This run uses the ASAP7 PDK with modified .lib files. The gates' delay, capacitance and power values were changed, so the results differ from those of the original ASAP7. The other PDK files (.lef, .gds, wire RC) are unchanged.

File: config.mk
export PLATFORM = asap7
export DESIGN_NAME = rst_sequencer
export DESIGN_NICKNAME = d
export VERILOG_FILES = /design/src/rtl/rst_sequencer.sv
export SDC_FILE = /design/constraint.sdc
export NUM_CORES = 1
export LEC_CHECK = 0
export ABC_AREA = 1
export BUFFER_PORTS_ARGS = -buffer_cell BUFx4_ASAP7_75t_R
export CELL_PAD_IN_SITES_DETAIL_PLACEMENT = 1
export CELL_PAD_IN_SITES_GLOBAL_PLACEMENT = 1
export CORE_ASPECT_RATIO = 2
export CORE_MARGIN = 1.2
export CORE_UTILIZATION = 49
export CORNER = WC
export CTS_CLUSTER_SIZE = 10
export DETAILED_ROUTE_END_ITERATION = 6
export PLACE_DENSITY_LB_ADDON = 0.1
export RECOVER_POWER = 25
export SYNTH_ARGS = -nofsm -noshare
export SYNTH_HDL_FRONTEND = slang
export SYNTH_SLANG_ARGS = --single-unit
export TNS_END_PERCENT = 50
export WC_NLDM_LIB_FILES = /design/modified/asap7sc7p5t_AO_RVT_SS_nldm_211120.lib /design/modified/asap7sc7p5t_INVBUF_RVT_SS_nldm_220122.lib /design/modified/asap7sc7p5t_OA_RVT_SS_nldm_211120.lib /design/modified/asap7sc7p5t_SIMPLE_RVT_SS_nldm_211120.lib /design/modified/asap7sc7p5t_SEQ_RVT_SS_nldm_220123.lib
File: constraint.sdc
# times in ps, capacitances in fF
create_clock -name i_clk -period 763 [get_ports i_clk]
set_clock_uncertainty 15 [all_clocks]
set_input_delay 114.45 -clock i_clk [delete_from_list [all_inputs] [get_ports i_clk]]
set_output_delay 114.45 -clock i_clk [all_outputs]
set_load 5 [all_outputs]
File: src/rtl/rst_sequencer.sv
// Reset sequencer: releases N_STAGES reset domains in order once the PLL is locked.
// Optional lock-stability filter enabled by defining RST_SEQ_LOCK_FILTER_EN.
module rst_sequencer #(
    parameter int N_STAGES    = 4,
    parameter int DELAY_W     = 16,
    parameter int STAGE_DELAY = 1000,
    parameter int HOLD_CYCLES = 64,
    parameter int LOCK_FILT_W = 8
) (
    input  logic                i_clk,
    input  logic                i_rst,
    input  logic                i_pll_locked,
    input  logic                i_sw_rst,
    output logic [N_STAGES-1:0] o_rst,
    output logic                o_busy,
    output logic                o_done
);

    localparam int STAGE_W = (N_STAGES > 1) ? $clog2(N_STAGES) : 1;
    localparam logic [DELAY_W-1:0] HOLD_LOAD  = DELAY_W'(HOLD_CYCLES - 1);
    localparam logic [DELAY_W-1:0] STAGE_LOAD = DELAY_W'(STAGE_DELAY - 1);
    localparam logic [STAGE_W-1:0] LAST_STAGE = STAGE_W'(N_STAGES - 1);

    typedef enum logic [1:0] {
        ST_ASSERT,
        ST_WAIT_LOCK,
        ST_RELEASE,
        ST_RUN
    } state_t;

    state_t               state_reg, state_next;
    logic [DELAY_W-1:0]   cnt_reg, cnt_next;
    logic [STAGE_W-1:0]   stage_reg, stage_next;
    logic [N_STAGES-1:0]  rst_reg, rst_next;
    logic                 busy_reg, busy_next;
    logic                 done_reg, done_next;
    logic [1:0]           sync_reg;
    logic                 lock_sync;
    logic                 lock_q;
    logic                 fault;
    logic [N_STAGES-1:0]  stage_hit;

    always_ff @(posedge i_clk or posedge i_rst) begin
        if (i_rst) begin
            sync_reg <= 2'b00;
        end else begin
            sync_reg <= {sync_reg[0], i_pll_locked};
        end
    end

    assign lock_sync = sync_reg[1];

`ifdef RST_SEQ_LOCK_FILTER_EN
    logic [LOCK_FILT_W-1:0] filt_cnt_reg;
    logic                   lock_q_reg;

    // Qualified lock rises only after 2^LOCK_FILT_W consecutive high samples.
    always_ff @(posedge i_clk or posedge i_rst) begin
        if (i_rst) begin
            filt_cnt_reg <= '0;
            lock_q_reg   <= 1'b0;
        end else if (!lock_sync) begin
            filt_cnt_reg <= '0;
            lock_q_reg   <= 1'b0;
        end else if (&filt_cnt_reg) begin
            lock_q_reg   <= 1'b1;
        end else begin
            filt_cnt_reg <= filt_cnt_reg + 1'b1;
        end
    end

    assign lock_q = lock_q_reg;
`else
    // Filter width is irrelevant here; both arms pass the synchronized lock straight through.
    generate
        if (LOCK_FILT_W > 0) begin : g_lock_direct
            assign lock_q = lock_sync;
        end else begin : g_lock_direct_w0
            assign lock_q = lock_sync;
        end
    endgenerate
`endif

    generate
        for (genvar gi = 0; gi < N_STAGES; gi++) begin : g_stage_hit
            assign stage_hit[gi] = (stage_reg == STAGE_W'(gi));
        end
    endgenerate

    // Lock loss only matters once domains are being released.
    assign fault = i_sw_rst |
                   (~lock_sync & ((state_reg == ST_RELEASE) | (state_reg == ST_RUN)));

    always_comb begin
        state_next = state_reg;
        cnt_next   = cnt_reg;
        stage_next = stage_reg;
        rst_next   = rst_reg;

        case (state_reg)
            ST_ASSERT: begin
                rst_next = '1;
                if (cnt_reg == '0) begin
                    state_next = ST_WAIT_LOCK;
                end else begin
                    cnt_next = cnt_reg - 1'b1;
                end
            end
            ST_WAIT_LOCK: begin
                rst_next = '1;
                if (lock_q) begin
                    cnt_next   = STAGE_LOAD;
                    stage_next = '0;
                    state_next = ST_RELEASE;
                end
            end
            ST_RELEASE: begin
                if (cnt_reg == '0) begin
                    rst_next = rst_reg & ~stage_hit;
                    if (stage_reg == LAST_STAGE) begin
                        state_next = ST_RUN;
                    end else begin
                        stage_next = stage_reg + 1'b1;
                        cnt_next   = STAGE_LOAD;
                    end
                end else begin
                    cnt_next = cnt_reg - 1'b1;
                end
            end
            ST_RUN: begin
                rst_next = '0;
            end
            default: begin
                state_next = ST_ASSERT;
                cnt_next   = HOLD_LOAD;
                rst_next   = '1;
            end
        endcase

        if (fault) begin
            state_next = ST_ASSERT;
            cnt_next   = HOLD_LOAD;
            stage_next = '0;
            rst_next   = '1;
        end

        busy_next = (state_next != ST_RUN);
        done_next = (state_next == ST_RUN);
    end

    always_ff @(posedge i_clk or posedge i_rst) begin
        if (i_rst) begin
            state_reg <= ST_ASSERT;
            cnt_reg   <= HOLD_LOAD;
            stage_reg <= '0;
            rst_reg   <= '1;
            busy_reg  <= 1'b1;
            done_reg  <= 1'b0;
        end else begin
            state_reg <= state_next;
            cnt_reg   <= cnt_next;
            stage_reg <= stage_next;
            rst_reg   <= rst_next;
            busy_reg  <= busy_next;
            done_reg  <= done_next;
        end
    end

    assign o_rst  = rst_reg;
    assign o_busy = busy_reg;
    assign o_done = done_reg;

endmodule
File: asap7_excerpts/config.mk
# From asap7/config.mk (excerpt)
# The design's config.mk overrides what is set with ?=.
export DONT_USE_CELLS          = *x1p*_ASAP7* *xp*_ASAP7*
export DONT_USE_CELLS          += SDF* ICG*
export PLACE_DENSITY ?= 0.60
export MIN_ROUTING_LAYER       ?= M2
export MIN_CLK_ROUTING_LAYER   ?= M4
export MAX_ROUTING_LAYER       ?= M7
File: asap7_excerpts/tech.lef
# From asap7/lef/asap7_tech_1x_201209.lef (excerpt)
LAYER M2
  TYPE ROUTING ;
  DIRECTION HORIZONTAL ;
  WIDTH 0.018 ;
  PITCH 0.045 0.036 ;
END M2
LAYER M3
  TYPE ROUTING ;
  DIRECTION VERTICAL ;
  PITCH 0.036 ;
  WIDTH 0.018 ;
END M3
LAYER M4
  TYPE ROUTING ;
  DIRECTION HORIZONTAL ;
  PITCH 0.048 ;
  WIDTH 0.024 ;
END M4
LAYER M5
  TYPE ROUTING ;
  DIRECTION VERTICAL ;
  PITCH 0.048 ;
  WIDTH 0.024 ;
END M5
LAYER M6
  TYPE ROUTING ;
  DIRECTION HORIZONTAL ;
  PITCH 0.064 ;
  WIDTH 0.032 ;
END M6
LAYER M7
  TYPE ROUTING ;
  DIRECTION VERTICAL ;
  PITCH 0.064 ;
  WIDTH 0.032 ;
  TYPE ROUTING ;
  DIRECTION VERTICAL ;
END M7
# From asap7/lef/asap7sc7p5t_28_R_1x_220121a.lef (excerpt)
SITE asap7sc7p5t
  CLASS CORE ;
  SIZE 0.054 BY 0.270 ;
END asap7sc7p5t
File: asap7_excerpts/setRC.tcl
# From asap7/setRC.tcl (excerpt)
# Resistance in kohm and capacitance in fF, per um of wire. Final timing uses extracted values instead.
set_layer_rc -layer M2 -resistance 4.62311E-02 -capacitance 1.84542E-01
set_layer_rc -layer M3 -resistance 3.63251E-02 -capacitance 1.53955E-01
set_layer_rc -layer M4 -resistance 2.03083E-02 -capacitance 1.89434E-01
set_layer_rc -layer M5 -resistance 1.93005E-02 -capacitance 1.71593E-01
set_layer_rc -layer M6 -resistance 1.18619E-02 -capacitance 1.76146E-01
set_layer_rc -layer M7 -resistance 1.25311E-02 -capacitance 1.47030E-01
set_wire_rc -signal -resistance 3.23151E-02 -capacitance 1.73323E-01
set_wire_rc -clock -resistance 5.13971E-02 -capacitance 1.44549E-01
File: asap7_excerpts/modified/cells.lib
/* modified .lib: these are not the original PDK's values */
/* Excerpt of the modified library that the flow read. Cells: for some kinds of gate, the type with
   the most instances after synthesis of the first run. Some cells of the worst setup path after
   layout of the first run are included. Some of that path's arcs have their delay table, with only
   the index points near the path's slews and loads. The other tables are samples, cut to their
   first index points. Units and nominal conditions, the same in each file, are given once.
   Everything else is left out. */
/* /design/modified/asap7sc7p5t_AO_RVT_SS_nldm_211120.lib (modified) */
library (asap7sc7p5t_AO_RVT_SS_nldm_211120) {
  delay_model : table_lookup;
  capacitive_load_unit (1,ff);
  leakage_power_unit : "1pW";
  time_unit : "1ps";
  voltage_unit : "1V";
  nom_voltage : 0.63;
  lu_table_template (delay_template_7x7_x1) {
    variable_1 : input_net_transition;
    variable_2 : total_output_net_capacitance;
  }
  cell (AO21x1_ASAP7_75t_R) {
    area : 0.08748;
    leakage_power () {
      value : 2058.29;
    }
    pin (Y) {
      direction : output;
      function : "(A1 * A2) + (B)";
      max_capacitance : 46.08;
      timing () {
        related_pin : "A1";
        timing_sense : positive_unate;
        timing_type : combinational;
        cell_rise (delay_template_7x7_x1) {
          index_1 ("5, 10");
          index_2 ("0.72, 1.44, 2.88");
          values ( \
            "31.6442, 38.3779, 50.7839", \
            "33.2636, 40.0012, 52.4055" \
          );
        }
      }
    }
    pin (A1) {
      direction : input;
      capacitance : 0.555666;
    }
    pin (A2) {
      direction : input;
      capacitance : 0.570512;
    }
    pin (B) {
      direction : input;
      capacitance : 0.571472;
    }
  }
}
/* /design/modified/asap7sc7p5t_INVBUF_RVT_SS_nldm_220122.lib (modified) */
library (asap7sc7p5t_INVBUF_RVT_SS_nldm_211120) {
  lu_table_template (delay_template_7x7_x1) {
    variable_1 : input_net_transition;
    variable_2 : total_output_net_capacitance;
  }
  cell (BUFx12f_ASAP7_75t_R) {
    area : 0.26244;
    leakage_power () {
      value : 23536;
    }
    pin (Y) {
      direction : output;
      function : "A";
      max_capacitance : 368.64;
      timing () {
        related_pin : "A";
        timing_sense : positive_unate;
        timing_type : combinational;
        cell_rise (delay_template_7x7_x1) {
          index_1 ("5, 10");
          index_2 ("5.76, 11.52, 23.04");
          values ( \
            "30.7496, 36.5379, 46.7406", \
            "33.5467, 39.3366, 49.5333" \
          );
        }
      }
    }
    pin (A) {
      direction : input;
      capacitance : 2.3281;
    }
  }
  cell (INVx1_ASAP7_75t_R) {
    area : 0.04374;
    leakage_power () {
      value : 1039.52;
    }
    pin (Y) {
      direction : output;
      function : "!A";
      max_capacitance : 46.08;
      timing () {
        related_pin : "A";
        timing_sense : negative_unate;
        timing_type : combinational;
        cell_rise (delay_template_7x7_x1) {
          index_1 ("40, 80");
          index_2 ("0.72, 1.44, 2.88, 5.76");
          values ( \
            "22.5878, 30.0453, 41.3345, 61.9884", \
            "29.9375, 40.3217, 55.9149, 79.0031" \
          );
        }
      }
    }
    pin (A) {
      direction : input;
      capacitance : 0.682944;
    }
  }
}
/* /design/modified/asap7sc7p5t_OA_RVT_SS_nldm_211120.lib (modified) */
library (asap7sc7p5t_OA_RVT_SS_nldm_211120) {
  lu_table_template (delay_template_7x7_x1) {
    variable_1 : input_net_transition;
    variable_2 : total_output_net_capacitance;
  }
  cell (OAI21x1_ASAP7_75t_R) {
    area : 0.11664;
    leakage_power () {
      value : 2615.62;
    }
    pin (Y) {
      direction : output;
      function : "(!A1 * !A2) + (!B)";
      max_capacitance : 46.08;
      timing () {
        related_pin : "A1";
        timing_sense : negative_unate;
        timing_type : combinational;
        cell_rise (delay_template_7x7_x1) {
          index_1 ("80, 160, 320");
          index_2 ("0.72, 1.44, 2.88");
          values ( \
            "44.5985, 54.6365, 72.018", \
            "57.3521, 70.792, 93.6197", \
            "74.5051, 91.798, 121.564" \
          );
        }
      }
    }
    pin (A1) {
      direction : input;
      capacitance : 0.894569;
    }
    pin (A2) {
      direction : input;
      capacitance : 0.760699;
    }
    pin (B) {
      direction : input;
      capacitance : 1.01578;
    }
  }
}
/* /design/modified/asap7sc7p5t_SIMPLE_RVT_SS_nldm_211120.lib (modified) */
library (asap7sc7p5t_SIMPLE_RVT_SS_nldm_211120) {
  lu_table_template (delay_template_7x7_x1) {
    variable_1 : input_net_transition;
    variable_2 : total_output_net_capacitance;
  }
  power_lut_template (power_template_7x7_x1) {
    variable_1 : input_transition_time;
    variable_2 : total_output_net_capacitance;
  }
  cell (AND2x2_ASAP7_75t_R) {
    area : 0.08748;
    leakage_power () {
      value : 3003.75;
    }
    pin (Y) {
      direction : output;
      function : "(A * B)";
      max_capacitance : 92.16;
      timing () {
        related_pin : "A";
        timing_sense : positive_unate;
        timing_type : combinational;
        cell_rise (delay_template_7x7_x1) {
          index_1 ("5, 10");
          index_2 ("1.44, 2.88");
          values ( \
            "42.2141, 50.6785", \
            "44.3414, 52.8016" \
          );
        }
      }
    }
    pin (A) {
      direction : input;
      capacitance : 0.528045;
    }
    pin (B) {
      direction : input;
      capacitance : 0.578658;
    }
  }
  cell (NAND2x1_ASAP7_75t_R) {
    area : 0.08748;
    leakage_power () {
      value : 2284.58;
    }
    pin (Y) {
      direction : output;
      function : "(!A) + (!B)";
      max_capacitance : 46.08;
      timing () {
        related_pin : "B";
        timing_sense : negative_unate;
        timing_type : combinational;
        cell_fall (delay_template_7x7_x1) {
          index_1 ("40, 80, 160");
          index_2 ("5.76, 11.52");
          values ( \
            "62.6856, 98.6234", \
            "81.5838, 118.766", \
            "108.921, 156.783" \
          );
        }
      }
      internal_power () {
        related_pin : "B";
        rise_power (power_template_7x7_x1) {
          index_1 ("5, 10, 20");
          index_2 ("0.72, 1.44, 2.88");
          values ( \
            "0.139351, 0.143709, 0.14688", \
            "0.133628, 0.139085, 0.142865", \
            "0.129183, 0.132127, 0.137638" \
          );
        }
      }
    }
    pin (A) {
      direction : input;
      capacitance : 0.813911;
    }
    pin (B) {
      direction : input;
      capacitance : 0.813511;
    }
  }
  cell (NOR2x1_ASAP7_75t_R) {
    area : 0.08748;
    leakage_power () {
      value : 2502.18;
    }
    pin (Y) {
      direction : output;
      function : "(!A * !B)";
      max_capacitance : 46.08;
      internal_power () {
        related_pin : "B";
        rise_power (power_template_7x7_x1) {
          index_1 ("5, 10");
          index_2 ("0.72, 1.44");
          values ( \
            "0.173691, 0.176219", \
            "0.169034, 0.172066" \
          );
        }
      }
    }
    pin (A) {
      direction : input;
      capacitance : 0.874391;
    }
    pin (B) {
      direction : input;
      capacitance : 0.888758;
    }
  }
  cell (NOR2x2_ASAP7_75t_R) {
    area : 0.1458;
    pin (Y) {
      direction : output;
      function : "(!A * !B)";
      max_capacitance : 92.16;
      timing () {
        related_pin : "A";
        timing_sense : negative_unate;
        timing_type : combinational;
        cell_fall (delay_template_7x7_x1) {
          index_1 ("40, 80");
          index_2 ("1.44, 2.88, 5.76");
          values ( \
            "26.5366, 31.8852, 40.528", \
            "36.5479, 43.7206, 55.4412" \
          );
        }
      }
      timing () {
        related_pin : "B";
        timing_sense : negative_unate;
        timing_type : combinational;
        cell_rise (delay_template_7x7_x1) {
          index_1 ("40, 80");
          index_2 ("2.88, 5.76, 11.52");
          values ( \
            "30.5968, 41.9737, 62.9081", \
            "38.6267, 53.9088, 77.3302" \
          );
        }
      }
    }
    pin (A) {
      direction : input;
      capacitance : 1.68342;
    }
    pin (B) {
      direction : input;
      capacitance : 1.79231;
    }
  }
  cell (NOR3x1_ASAP7_75t_R) {
    area : 0.16038;
    pin (Y) {
      direction : output;
      function : "(!A * !B * !C)";
      max_capacitance : 46.08;
      timing () {
        related_pin : "A";
        timing_sense : negative_unate;
        timing_type : combinational;
        cell_fall (delay_template_7x7_x1) {
          index_1 ("40, 80");
          index_2 ("2.88, 5.76, 11.52");
          values ( \
            "40.4102, 56.3184, 87.9915", \
            "54.9423, 73.7707, 105.076" \
          );
        }
      }
    }
    pin (A) {
      direction : input;
      capacitance : 1.15008;
    }
    pin (B) {
      direction : input;
      capacitance : 1.11484;
    }
    pin (C) {
      direction : input;
      capacitance : 1.07288;
    }
  }
  cell (TIEHIx1_ASAP7_75t_R) {
    area : 0.04374;
    leakage_power () {
      value : 1.99748;
    }
    pin (H) {
      direction : output;
      function : "1";
    }
  }
  cell (XOR2x2_ASAP7_75t_R) {
    area : 0.16038;
    leakage_power () {
      value : 6747.64;
    }
    pin (Y) {
      direction : output;
      function : "(A * !B) + (!A * B)";
      max_capacitance : 92.16;
      timing () {
        related_pin : "A";
        timing_sense : positive_unate;
        timing_type : combinational;
        when : "!B";
        cell_rise (delay_template_7x7_x1) {
          index_1 ("5, 10");
          index_2 ("1.44, 2.88");
          values ( \
            "29.8049, 35.3138", \
            "31.1191, 36.6163" \
          );
        }
      }
    }
    pin (A) {
      direction : input;
      capacitance : 0.804892;
    }
    pin (B) {
      direction : input;
      capacitance : 0.856098;
    }
  }
}
/* /design/modified/asap7sc7p5t_SEQ_RVT_SS_nldm_220123.lib (modified) */
library (asap7sc7p5t_SEQ_RVT_SS_nldm_220123) {
  lu_table_template (delay_template_7x7) {
    variable_1 : input_net_transition;
    variable_2 : total_output_net_capacitance;
  }
  power_lut_template (passive_power_template_7x1) {
    variable_1 : input_transition_time;
  }
  cell (DFFASRHQNx1_ASAP7_75t_R) {
    area : 0.37908;
    leakage_power () {
      value : 7768.52;
    }
    pin (QN) {
      direction : output;
      function : "IQN";
      max_capacitance : 46.08;
      timing () {
        related_pin : "CLK";
        timing_sense : non_unate;
        timing_type : rising_edge;
        cell_fall (delay_template_7x7) {
          index_1 ("80, 160");
          index_2 ("1.44, 2.88");
          values ( \
            "170.911, 192.374", \
            "194.565, 216.021" \
          );
        }
      }
    }
    pin (CLK) {
      direction : input;
      capacitance : 0.546817;
      internal_power () {
        when : "(!D * !RESETN * !SETN * !QN)";
        rise_power (passive_power_template_7x1) {
          index_1 ("5, 10, 20");
          values ( \
            "0.29293, 0.29076, 0.287324" \
          );
        }
      }
    }
    pin (D) {
      direction : input;
      capacitance : 0.665042;
    }
    pin (RESETN) {
      direction : input;
      capacitance : 0.887072;
    }
    pin (SETN) {
      direction : input;
      capacitance : 1.29328;
    }
    ff (IQN,IQNN) {
      clear : "!SETN";
      clocked_on : "CLK";
      next_state : "!D";
      preset : "!RESETN";
    }
  }
}
(results with the modified .lib)
# Yosys cells after proc, flatten, opt, wreduce, memory -nomap -nowiden
# Index checks and enable logic that the tools add are counted.
# Widths: inputs -> output; s select.
# classes
add_sub_neg	2
eq_ne	13
n_mux	20
bitwise	6
reduce_logical	8
# ops
cell	count
$mux 16	5
$pmux 16 s3	1
$mux 2	9
$logic_not 16->1	1
$sub 16x1->16 const B	1
$pmux 4 s3	1
$eq 2x2->1 const B	5
$ne 3x3->1 const B	3
$mux 4	2
$reduce_and 4->1	2
$pmux 2 s3	1
$and 4x4->4	1
$eq 2x1->1 const B	2
$logic_not 2->1	2
$ne 4x4->1 const B	1
$not 4->4	1
$pmux 2 s2	1
$reduce_bool 4->1	1
$ne 3x2->1 const B	1
$reduce_bool 3->1	1
$add 2x1->2 const B	1
$ne 2x2->1 const B	1
$or 1x1->1	2
$reduce_or 2->1	1
2 further kinds	2
# word_totals
register_bits	28
inputBits	4
out_inout_bits	6
wordCells	56

# Logic depth before layout (Yosys ltp)
# Gate-level depths: netlist of the first run.
# logic_depth
depth_word	6
ltp_mapped	10
mapped_depth_nobuf	10

# Least setup slack after synthesis of the first run
# No wires, ideal clock.
# synth_path
path_type	reg-to-reg
from	register cnt_reg[0]
to	register cnt_reg[11]
setup_time_ps	66.0
arrival_time_ps	602.7
required_time_ps	682.0
path_slack_ps	79.3
stages_incl_launch_ff	10
n_path_buf	0
synth_period_minus_slack_ps	683.7
path_cell_list	DFFASRHQNx1 > NAND2x2 > NOR2x2 > NAND2x2 > NOR3x1 > INVx1 > NOR2x1 > NOR2x2 > NAND2x1 > OAI21x1
# synth_between
elab_chain_len	4
elab_cells_between_ends	9
cone_classes	add/sub (1); eq/ne (2); mux (4); reduce/logical (2)
# synth_lines
element	line	text
start: declaration	32	logic [DELAY_W-1:0] cnt_reg, cnt_next;
start signal: assignment	161	cnt_reg <= cnt_next;
$sub 16x1->16 or $logic_not 16->1 (tied branches)	-	
$mux 16 (on tied branches)	118, 103	
$pmux 16 s3	100	case (state_reg)
$mux 16	140	if (fault) begin
# Several ways; a longest one is shown, not always the timed one. The select of a mux whose other input is x is not followed.
# A chain may end at the register's enable or synchronous reset.

# Worst setup path after layout of the first run
# layout_path
from	register cnt_reg[7]
to	register cnt_reg[15]
# The elaborated chain is that of the path after synthesis.

# Use of the excerpt's cells after synthesis of the first run
# synth_cells_by_type
lib_cell	count	total_area_um2
INVx1	46	2.012
NOR2x1	36	3.149
DFFASRHQNx1	28	10.614
NAND2x1	26	2.274
OAI21x1	15	1.750
AO21x1	15	1.312
XOR2x2	11	1.764
NOR2x2	4	0.583
AND2x2	4	0.350
NOR3x1	3	0.481
BUFx12f	1	0.262
TIEHIx1	1	0.044
other types (6)	22	2.960
total	212	27.556

# Worst setup path after layout of the first run, arc by arc
# Extracted parasitics: loads include the wires, and delays are computed at the effective capacitance, not at the whole load.
# layout_launch
path_type	reg-to-reg
launch_clk_at_ps	125.7
# layout_arcs
lib_cell	arc	edge_in_out	wire_delay_in_ps	in_slew_ps	output_load_fF	cell_delay_ps	t_out_ps
DFFASRHQNx1	CLK->QN	rise->fall	0.0	119.0	2.26	194.6	320.2
NAND2x2	A->Y	fall->rise	0.3	82.2	2.90	63.7	384.2
NOR2x2	A->Y	rise->fall	0.3	68.9	2.88	40.3	424.7
NAND2x2	A->Y	fall->rise	0.3	39.3	4.59	54.5	479.5
NOR3x1	A->Y	rise->fall	0.3	67.5	4.47	60.0	539.9
INVx1	A->Y	fall->rise	0.4	72.1	2.36	47.5	587.8
NOR2x1	B->Y	rise->fall	0.3	58.7	2.74	43.7	631.8
NOR2x2	B->Y	fall->rise	0.3	46.8	5.13	41.1	673.3
NAND2x1	B->Y	rise->fall	0.7	57.3	7.10	78.4	752.4
OAI21x1	A1->Y	fall->rise	1.8	113.8	0.94	53.5	807.7
# layout_path_end
arrival_time_ps	807.8
required_time_ps	842.4
path_slack_ps	34.6

(results with the modified .lib)
==> results of run 1 <==
[repair_timing]
item | in CTS | in global routing
endpoints found under the hold margin | 9 | 0
setup endpoints to repair | 0 | 7
setup buffers | 0 | 9
hold buffers | 3 | 0
[per-layer routing]
layer | GRT usage (%) | vias to the layer above
M1 | - | 713
M2 | 11.02 | 985
M3 | 17.02 | 41
M4 | 0.7080 | 11
M5 | 2.369 | 0
M6 | 0 | 0
M7 | 0 | -
[path summary, 6_finish.rpt]
kind	startpoint	endpoint	slack, ps
max reg2reg	cnt_reg[7]	cnt_reg[15]	35
max	cnt_reg[7]	cnt_reg[15]	35
max in group asynchronous	i_rst	o_rst[0]	305
min in group asynchronous	i_rst	cnt_reg[14]	88
min	i_sw_rst	state_reg[1]	31
min reg2reg	sync_reg[0]	sync_reg[1]	89
[cell families (layout without fill, tap and decap cells)]
group                  Yosys count  count (layout)
buffers and inverters           48              77
AND/OR/NAND/NOR                 85              85
flip-flops                      28              28
XOR/XNOR                        12              12
other                            1              28
AO/OA/AOI/OAI                   38              38
[metrics by stage]
stage                     hold slack (ps)  worst slack, ps  cell area (µm²)  power [mW]
after CTS                           26.99            17.10            32.56     0.05936
after global placement              89.39            48.31            32.12     0.04538
after global routing                23.78          -0.1897            33.20     0.06176
after floorplan                     70.98            79.28            28.74     0.04400
final                               31.29            34.61            33.20     0.05988
after detailed placement            93.07            41.74            32.12     0.04555
[cells in the mapped netlist, drive strengths merged]
library cell  number
AND2               4
XOR2              11
AOI211             1
NOR3               3
AOI21              5
DFFASRHQN         28
BUF                2
XNOR2              1
OA21               2
NOR2              40
NAND2             38
TIEHI              1
AO21              15
INV               46
OAI21             15
[area by class of cell]
cell class / instances / area [µm²] / share of cell area [%]
multi-input combinational: 135 / 14.54 / 43.79
sequential: 28 / 10.61 / 31.97
timing repair buffer: 28 / 2.377 / 7.159
tap: 76 / 2.216 / 6.675
inverter: 46 / 2.012 / 6.061
tie: 28 / 1.225 / 3.689
clock buffer: 3 / 0.2187 / 0.6588
[critical path: stages (launching register included)]
cell                     delay (ps)
DFFASRHQNx1_ASAP7_75t_R         195
NAND2x2_ASAP7_75t_R              64
NOR2x2_ASAP7_75t_R               40
NAND2x2_ASAP7_75t_R              54
NOR3x1_ASAP7_75t_R               60
INVx1_ASAP7_75t_R                48
NOR2x1_ASAP7_75t_R               44
NOR2x2_ASAP7_75t_R               41
NAND2x1_ASAP7_75t_R              78
OAI21x1_ASAP7_75t_R              53
[power by group through the flow]
stage | clock network, mW | registers, mW | logic, mW
3_3_place_gp | 0 | 0.0364 | 0.00898
6_report | 0.0142 | 0.0353 | 0.0104
5_1_grt | 0.0152 | 0.0355 | 0.0111
4_1_cts | 0.0145 | 0.0356 | 0.00927
2_1_floorplan | 0 | 0.0364 | 0.00758
3_5_place_dp | 0 | 0.0365 | 0.00906
==> impl_results.rst, run 1 <==
.. list-table::
   :header-rows: 1

   * - Metric
     - Value
   * - Final weighted congestion of routability-driven global placement
     - 0.4732
   * - Layout Nets
     - 274
   * - Yosys warns
     - 1
   * - Number of cells upsized or downsized after cts
     - 0
   * - Kind of end point of the critical path
     - flop
   * - Final non-filler cell total
     - 344
   * - Lkg Pwr
     - 669.9 nW
   * - Xor and xnor area share after synthesis
     - 6.984%
   * - Clock tree from TritonCTS
     - done
   * - Number of buffers added on ports
     - 9
   * - Core area
     - 53.74 µm²
   * - Worst-path clk slew
     - 119 ps
   * - Commonest cells after routing, fill and taps aside
     - INVx1_ASAP7_75t_R (46), NOR2x1_ASAP7_75t_R (36), DFFASRHQNx1_ASAP7_75t_R (28), TIEHIx1_ASAP7_75t_R (28), NAND2x1_ASAP7_75t_R (26)
   * - DRC viols
     - 0
   * - Count of routing violations after the opening detailed-route iteration
     - 28
   * - Sequential cell area fraction in the yosys report
     - 38.52%
   * - Count of antenna diodes in the layout
     - 0
   * - First-pass iteration count of the detailed router
     - 2
   * - Top cells by area in the synthesized netlist
     - DFFASRHQNx1_ASAP7_75t_R (39%), NOR2x1_ASAP7_75t_R (11%), NAND2x1_ASAP7_75t_R (8.3%)
   * - Switching power
     - 0.01793 mW
   * - Length in cells of the worst reg-to-reg path
     - 9
   * - Int Power
     - 0.04128 mW
   * - Share of total power consumed by net switching
     - 29.95%
   * - Combined global-route utilization of all metal layers
     - 6.593%
   * - Vias
     - 1750
   * - Filler Cell Count
     - 444
   * - Cell taking the most area after synthesis
     - DFFASRHQNx1_ASAP7_75t_R
   * - Worst Path Arrival
     - 808 ps
   * - Post-synthesis to final-layout area growth
     - 20.48%
   * - Area share of fa/ha/maj cells after synthesis
     - 0%
   * - Clock Path Buffers
     - 2
   * - Relative slew slack
     - -27.36%
   * - Share of Yosys cell area claimed by the top area cell type
     - 38.52%
   * - Startpoint kind of the worst setup timing path
     - flop
   * - Fin. Hold Viols
     - 0
   * - H-tree Lvls
     - 1
   * - Inst Count DP
     - 329
   * - Run status
     - finished, violations left
   * - WL M2
     - 149 µm
   * - Detail-routed via count per cell
     - 5.087
   * - Uppermost layer routed
     - M5
   * - Max Transition Viols Final
     - 20
   * - Maximum number of pins on one net before global-route repair
     - 20
   * - Area of the mapped netlist
     - 27.56 µm²
   * - Number of I/O pins
     - 10
   * - Pwr Density
     - 1804 mW/mm²
   * - Flop pwr share
     - 59.0%
   * - Floorplan row count
     - 38
   * - Tmin final
     - 728.4 ps
   * - CP Max Fanout
     - 6
   * - Slew @ Worst Pin
     - 407.6 ps
   * - Worst ir drop on vdd
     - 0.001066 V
   * - Number of distinct library cells after synthesis
     - 18
   * - GR Overflow Total
     - 0
   * - Setup total negative slack
     - 0 ps
   * - Post-Synthesis Cells
     - 212
   * - Worst hold path class
     - in2reg
   * - Proportion of power drawn by combinational gates
     - 17.4%
   * - First-pass GRT wire length
     - 820 µm
   * - Share of cells above drive strength 1
     - 24.25%
   * - Via count of the first global-routing pass
     - 1806
   * - Flop and latch count out of synthesis
     - 28
   * - Detail Placement HPWL
     - 414.9 µm
   * - Critical Setup Path Class
     - reg2reg
   * - Y dimension of the die
     - 13.00 µm
   * - Root buffer cell
     - BUFx2_ASAP7_75t_R
   * - Hold Path Depth
     - 3
   * - Combinational family with the most area after synthesis
     - simple AND/OR/NAND/NOR gates
   * - Wire length on M4
     - 15 µm
   * - Achievable frequency
     - 1.373 GHz
   * - Failing checks
     - slew limit
   * - Starting Density
     - 51.27%
   * - Average wire length per cell after detail routing
     - 1.448 µm
   * - Max reg flops
     - 16
   * - Die Span X
     - 7.702 µm
   * - Detail Route M3 WL
     - 319 µm
   * - Post-Synthesis Mean Instance Area
     - 0.1300 µm²
   * - Final setup violating endpoints
     - 0
   * - Number of sinks handled by clock tree synthesis
     - 28
   * - Max cap viols
     - 0
   * - Leading cell type in the layout, fill and taps excluded
     - INVx1_ASAP7_75t_R
   * - Simple logic cell fraction of the synthesized area
     - 31.16%
   * - Floorplan die area
     - 100.2 µm²
   * - Later-pin clock latency in the skew report
     - 127 ps
   * - Total Wirelength
     - 498 µm
   * - Remaining antenna violation count
     - 0
   * - Period utilisation layout
     - 95.46%
   * - TritonCTS buffer count
     - 3
   * - Area fraction in compound gates after synthesis
     - 14.60%
   * - WP data required
     - 842 ps
   * - Utilization after layout
     - 61.77%
   * - Part of the power in the clock network
     - 23.6%
No activity file was read; power rests on OpenSTA's default activity.
==> run 2, diff against run 1 <==
==> constraint.sdc (replaced) <==
# times in ps, capacitances in fF
create_clock -name i_clk -period 750 [get_ports i_clk]
set_clock_uncertainty 15 [all_clocks]
set_input_delay 112.5 -clock i_clk [delete_from_list [all_inputs] [get_ports i_clk]]
set_output_delay 112.5 -clock i_clk [all_outputs]
set_load 5 [all_outputs]
(results with the modified .lib)
==> run 2 against run 1 <==
The run still ends with slew limit unresolved. Flip-flop and latch count is the same. Core utilization grew 0.90 points. Clock power grew 18%. Sequential share of layout area shrank 0.46 points. Clock-buffer cell count grew 1. Critical path depth is the same. Routed wire length shrank 0.40%. Via count is essentially flat. Cell area grew 1.4%. Largest cell class unchanged. Highest routed layer unchanged.
==> impl_results.rst, run 2 (synthesis results as in run 1) <==
.. list-table::
   :header-rows: 1

   * - Metric
     - Value
   * - Run status
     - finished, violations left
   * - Failing checks
     - slew limit
   * - Maximum number of pins on one net before global-route repair
     - 21
   * - Max Transition Viols Final
     - 21
   * - Setup total negative slack
     - 0 ps
   * - Clock tree from TritonCTS
     - done
   * - Max reg flops
     - 16
   * - Number of buffers added on ports
     - 9
   * - Starting Density
     - 51.27%
   * - Average wire length per cell after detail routing
     - 1.429 µm
   * - Fin. Hold Viols
     - 0
   * - Y dimension of the die
     - 13.00 µm
   * - Tmin final
     - 725.3 ps
   * - Count of routing violations after the opening detailed-route iteration
     - 21
   * - Inst Count DP
     - 332
   * - Final non-filler cell total
     - 347
   * - Floorplan row count
     - 38
   * - TritonCTS buffer count
     - 3
   * - Lkg Pwr
     - 691.0 nW
   * - Pwr Density
     - 1894 mW/mm²
   * - DRC viols
     - 0
   * - Maximum single-stage delay on the critical path
     - 209 ps
   * - WP data required
     - 825 ps
   * - Detail Placement HPWL
     - 415.3 µm
   * - Worst Path Arrival
     - 800 ps
   * - Achievable frequency
     - 1.379 GHz
   * - Kind of end point of the critical path
     - flop
   * - Length in cells of the worst reg-to-reg path
     - 9
   * - Beginning of the worst register-to-register path
     - cnt_reg[1]
   * - Via count of the first global-routing pass
     - 1862
   * - Pre-CTS setup slack
     - 30.85 ps
   * - Number of sinks handled by clock tree synthesis
     - 28
   * - Share of cells above drive strength 1
     - 25.83%
   * - Worst reg2reg setup slack
     - 25 ps
   * - Clock Path Buffers
     - 2
   * - Relative slew slack
     - -33.99%
   * - Detail-routed via count per cell
     - 5.046
   * - Worst ir drop on vdd
     - 0.001252 V
   * - Worst hold path class
     - in2reg
   * - Standard cell with the maximum stage delay on the critical path
     - DFFASRHQNx1_ASAP7_75t_R
   * - Vias
     - 1751
   * - Combined global-route utilization of all metal layers
     - 6.751%
   * - Layout Nets
     - 276
   * - First-pass GRT wire length
     - 839 µm
   * - Floorplan die area
     - 100.2 µm²
   * - Worst Setup Slack, final
     - 24.71 ps
   * - GR Overflow Total
     - 0
   * - Final setup violating endpoints
     - 0
   * - RSZ-0062 raised after global routing
     - yes
   * - Startpoint kind of the worst setup timing path
     - flop
   * - Root buffer cell
     - BUFx2_ASAP7_75t_R
   * - Total Wirelength
     - 496 µm
   * - Worst flop-to-flop path endpoint
     - cnt_reg[13]
   * - Total power
     - 0.06380 mW
   * - Slew @ Worst Pin
     - 428.8 ps
   * - Remaining antenna violation count
     - 0
   * - Commonest cells after routing, fill and taps aside
     - INVx1_ASAP7_75t_R (46), NOR2x1_ASAP7_75t_R (36), DFFASRHQNx1_ASAP7_75t_R (28), TIEHIx1_ASAP7_75t_R (28), NAND2x1_ASAP7_75t_R (25)
   * - CP Max Fanout
     - 6
   * - Period utilisation layout
     - 96.71%
   * - Final weighted congestion of routability-driven global placement
     - 0.4753
   * - Max cap viols
     - 0
   * - First-pass iteration count of the detailed router
     - 3
   * - Crit-path cells
     - NAND2x2, NOR2x2, NAND2x2, NOR3x2, INVx1, NOR2x1, OAI21x1, NAND2x1, NAND2x1
   * - Count of antenna diodes in the layout
     - 0
   * - Worst-path clk slew
     - 121 ps
   * - Critical Setup Path Class
     - reg2reg
   * - Later-pin clock latency in the skew report
     - 128 ps
   * - End of the critical path
     - cnt_reg[13]
   * - Leading cell type in the layout, fill and taps excluded
     - INVx1_ASAP7_75t_R
   * - H-tree Lvls
     - 1
   * - Critical Path Source
     - cnt_reg[1]
   * - Number of I/O pins
     - 10
   * - Die Span X
     - 7.702 µm
   * - Core area
     - 53.74 µm²
   * - Post-synthesis to final-layout area growth
     - 22.22%
==> run 2: cell count changes in the layout (fill, tap and decap cells not counted), sizes merged <==
cell and change:
BUF +3
==> run 2: how the worst min path moves through the flow <==
stage,start,endpoint,depth (start not counted)
6_report,i_sw_rst,state_reg[1],3
5_1_grt,i_sw_rst,state_reg[1],3
4_1_cts,i_sw_rst,state_reg[1],3
3_5_place_dp,sync_reg[0],sync_reg[1],1
3_3_place_gp,sync_reg[0],sync_reg[1],1
2_1_floorplan,i_pll_locked,sync_reg[0],0
==> run 2: power breakdown <==
part	internal, mW	leakage [nW]	switching (mW)	total, mW
registers	0.0350	126	0.00101	0.0361
logic	0.00431	555	0.00597	0.0108
clock network	0.00486	9.81	0.0120	0.0168
==> run 2: cell type report <==
class | instances | area [µm²]
clock buffer | 4 | 0.3353
fill | 448 | 20.06
inverter | 46 | 2.012
multi-input combinational | 135 | 14.73
sequential | 28 | 10.61
tap | 76 | 2.216
tie | 28 | 1.225
timing repair buffer | 30 | 2.552
==> run 2: stage by stage <==
stage,hold slack [ps],instance area [µm²],util (%)
final,21.79,33.68,62.67
after global placement,89.92,32.34,60.17
after CTS,16.27,32.89,61.20
after detailed placement,99.15,32.34,60.17
after global routing,14.90,33.68,62.67
after floorplan,69.03,28.74,-
==> run 2: per-layer routing <==
metal | routed length (µm) | GRT usage [%] | vias to the layer above
M5 | 17 | 2.868 | 0
M1 | - | - | 717
M6 | 0 | 0 | 0
M2 | 138 | 10.46 | 983
M7 | 0 | 0 | -
M3 | 325 | 17.63 | 41
M4 | 14 | 0.9163 | 10
==> run 2: timing repair <==
| item | CTS | global route |
|---|---|---|
| hold endpoints to repair | 10 | 0 |
| hold buffers | 3 | 0 |
| setup buffers | 0 | 8 |
| endpoints found under the setup margin | 0 | 9 |
| gates resized for setup | 0 | 3 |
==> run 2: critical path, delay by kind of cell (launching register included) <==
kind | cells | cell delay (ps)
compound gates | 1 | 92
simple gates | 7 | 327
flops | 1 | 209
buf+inv | 1 | 41
==> run 3, diff against run 2 <==
--- a/config.mk
+++ b/config.mk
@@ -10,7 +10,6 @@
 export CELL_PAD_IN_SITES_DETAIL_PLACEMENT = 1
 export CELL_PAD_IN_SITES_GLOBAL_PLACEMENT = 1
 export CORE_ASPECT_RATIO = 2
-export CORE_MARGIN = 1.2
 export CORE_UTILIZATION = 49
 export CORNER = WC
 export CTS_CLUSTER_SIZE = 10
==> constraint.sdc (replaced) <==
# times in ps, capacitances in fF
create_clock -name i_clk -period 800 [get_ports i_clk]
set_clock_uncertainty 15 [all_clocks]
set_input_delay 120 -clock i_clk [delete_from_list [all_inputs] [get_ports i_clk]]
set_output_delay 120 -clock i_clk [all_outputs]
set_load 5 [all_outputs]
(results with the modified .lib)
==> run 3 against run 2 <==
The run still ends with slew limit unresolved. Critical path type unchanged. Die area fell by 8.1%. Routed wire length fell by 5.8%. Critical path depth did not move. Non-clock buffer count fell by 13. Largest power group unchanged. Flip-flop and latch count did not move.
==> impl_results.rst, run 3 (synthesis results as in run 1) <==
.. list-table::
   :header-rows: 1

   * - Metric
     - Value
   * - Clock Path Buffers
     - 2
   * - Buffers & Inverters on Critical Path
     - 1
   * - Commonest cells after routing, fill and taps aside
     - INVx1_ASAP7_75t_R (46), NOR2x1_ASAP7_75t_R (36), DFFASRHQNx1_ASAP7_75t_R (28), TIEHIx1_ASAP7_75t_R (28), NAND2x1_ASAP7_75t_R (26)
   * - Filler Cell Count
     - 436
   * - Max Transition Viols Final
     - 19
   * - Post-Place Cell Area
     - 31.97 µm²
   * - Count of antenna diodes in the layout
     - 0
   * - Detail-routed via count per cell
     - 5.087
   * - Slew @ Worst Pin
     - 394.5 ps
   * - Core area
     - 53.74 µm²
   * - Number of I/O pins
     - 10
   * - Maximum single-stage delay on the critical path
     - 219 ps
   * - Min-delay src
     - i_sw_rst
   * - Worst ir drop on vdd
     - 0.0009093 V
   * - Layout Nets
     - 263
   * - Total Wirelength
     - 467 µm
   * - Number of sinks handled by clock tree synthesis
     - 28
   * - Starting Density
     - 51.27%
   * - Max cap viols
     - 0
   * - Worst Setup Slack, final
     - 35.14 ps
   * - Floorplan row count
     - 38
   * - Tmin final
     - 764.9 ps
   * - Failing checks
     - slew limit
   * - TritonCTS buffer count
     - 3
   * - Leading cell type in the layout, fill and taps excluded
     - INVx1_ASAP7_75t_R
   * - Setup total negative slack
     - 0 ps
   * - Max reg flops
     - 16
   * - CP Max Fanout
     - 6
   * - Die Span X
     - 7.302 µm
   * - Wire length on M4
     - 17 µm
   * - WP data required
     - 868 ps
   * - DRC viols
     - 0
   * - Critical Path Source
     - cnt_reg[0]
   * - Relative slew slack
     - -23.28%
   * - Total power
     - 0.05623 mW
   * - Startpoint kind of the worst setup timing path
     - flop
   * - WL M2
     - 150 µm
   * - Final design area excluding fillers
     - 32.40 µm²
   * - Detail Placement HPWL
     - 389.7 µm
   * - Worst Path Arrival
     - 833 ps
   * - Floorplan die area
     - 92.03 µm²
   * - Worst-path clk slew
     - 115 ps
   * - Post-synthesis to final-layout area growth
     - 17.57%
   * - Kind of end point of the critical path
     - flop
   * - Run status
     - finished, violations left
   * - Combined global-route utilization of all metal layers
     - 6.771%
   * - Number of buffers added on ports
     - 9
   * - Final setup violating endpoints
     - 0
   * - Final hold slack
     - 31.37 ps
   * - Fin. Hold Viols
     - 0
   * - H-tree Lvls
     - 1
   * - Standard cell with the maximum stage delay on the critical path
     - DFFASRHQNx1_ASAP7_75t_R
   * - Y dimension of the die
     - 12.60 µm
   * - First-pass iteration count of the detailed router
     - 2
   * - Maximum number of pins on one net before global-route repair
     - 19
   * - Remaining antenna violation count
     - 0
   * - Count of routing violations after the opening detailed-route iteration
     - 23
   * - Later-pin clock latency in the skew report
     - 126 ps
   * - Average wire length per cell after detail routing
     - 1.402 µm
   * - First-pass GRT wire length
     - 782 µm
   * - Period utilisation layout
     - 95.61%
   * - Pwr Density
     - 1736 mW/mm²
   * - Beginning of the worst register-to-register path
     - cnt_reg[0]
   * - Lkg Pwr
     - 635.3 nW
   * - Share of cells above drive strength 1
     - 21.01%
   * - Achievable frequency
     - 1.307 GHz
   * - Root buffer cell
     - BUFx2_ASAP7_75t_R
   * - Vias
     - 1694
   * - GR Overflow Total
     - 0
   * - Clock tree from TritonCTS
     - done
   * - Pre-CTS setup slack
     - 55.39 ps
   * - Number of cells upsized or downsized after cts
     - 0
   * - Final weighted congestion of routability-driven global placement
     - 0.5066
   * - Via count of the first global-routing pass
     - 1772
   * - Detail Route M3 WL
     - 287 µm
   * - RSZ-0062 raised after global routing
     - no
   * - Worst hold path class
     - in2reg
   * - Critical Setup Path Class
     - reg2reg
   * - Crit-path cells
     - NAND2x2, NOR2x2, NAND2x2, NOR3x1, INVx1, NOR2x1, NOR2x2, NAND2x1, OAI21x1
   * - Delay-heaviest family, CP
     - simple AND/OR/NAND/NOR gates
run 3: changes by cell type in the layout (fill, tap and decap cells not counted):
cell                 before  now
BUFx2_ASAP7_75t_R        21   10
BUFx3_ASAP7_75t_R         2    0
BUFx4f_ASAP7_75t_R        1    0
NAND2x1_ASAP7_75t_R      25   26
NAND2x2_ASAP7_75t_R      13   12
NOR3x1_ASAP7_75t_R        2    3
NOR3x2_ASAP7_75t_R        1    0
run 3: worst reg2reg max path, stage by stage, from the launching register on:
cell and delay (ps):
DFFASRHQNx1_ASAP7_75t_R 219, NAND2x2_ASAP7_75t_R 80, NOR2x2_ASAP7_75t_R 53, NAND2x2_ASAP7_75t_R 44
NOR3x1_ASAP7_75t_R 55, INVx1_ASAP7_75t_R 47, NOR2x1_ASAP7_75t_R 43, NOR2x2_ASAP7_75t_R 41
NAND2x1_ASAP7_75t_R 76, OAI21x1_ASAP7_75t_R 51
run 3: area by class of cell:
| type | count | area (µm²) | area share (%) |
|---|---|---|---|
| Clock buffer | 3 | 0.2187 | 0.6751 |
| Timing Repair Buffer | 17 | 1.575 | 4.860 |
| Tap cell | 76 | 2.216 | 6.841 |
| Inverter | 46 | 2.012 | 6.211 |
| Sequential cell | 28 | 10.61 | 32.76 |
| Tie cell | 28 | 1.225 | 3.780 |
| Multi-Input combinational cell | 135 | 14.54 | 44.87 |
run 3: final timing paths:
path / endpoint / depth (start not counted) / slack [ps]
max in group asynchronous: cnt_reg[13] / 4 / 392
hold / removal: state_reg[1] / 3 / 31
hold reg to reg: sync_reg[1] / 1 / 87
setup reg to reg: cnt_reg[15] / 9 / 35
min in group asynchronous: o_done / 3 / 88
setup / recovery: cnt_reg[15] / 9 / 35
run 3: stage by stage:
step                      cells  util, %
final                       333    60.28
after floorplan             239        -
after global routing        333    60.28
after global placement      327    59.50
after CTS                   332    60.17
after detailed placement    327    59.50
run 3: what timing repair did:
| item | CTS | global route |
|---|---|---|
| setup buffers | 0 | 0 |
| hold buffers | 2 | 1 |
| endpoints found under the hold margin | 3 | 1 |
run 3: power breakdown:
part	internal (mW)	switching (mW)
combinational	0.00316	0.00494
sequential	0.0328	0.00118
clock	0.00286	0.0107
run 3: routing by layer:
layer | share of wire, % | global-route usage (%)
M2 | 32 | 12.18
M3 | 61 | 16.67
M4 | 3.6 | 1.078
M5 | 2.6 | 2.132
M6 | 0 | 0
M7 | 0 | 0
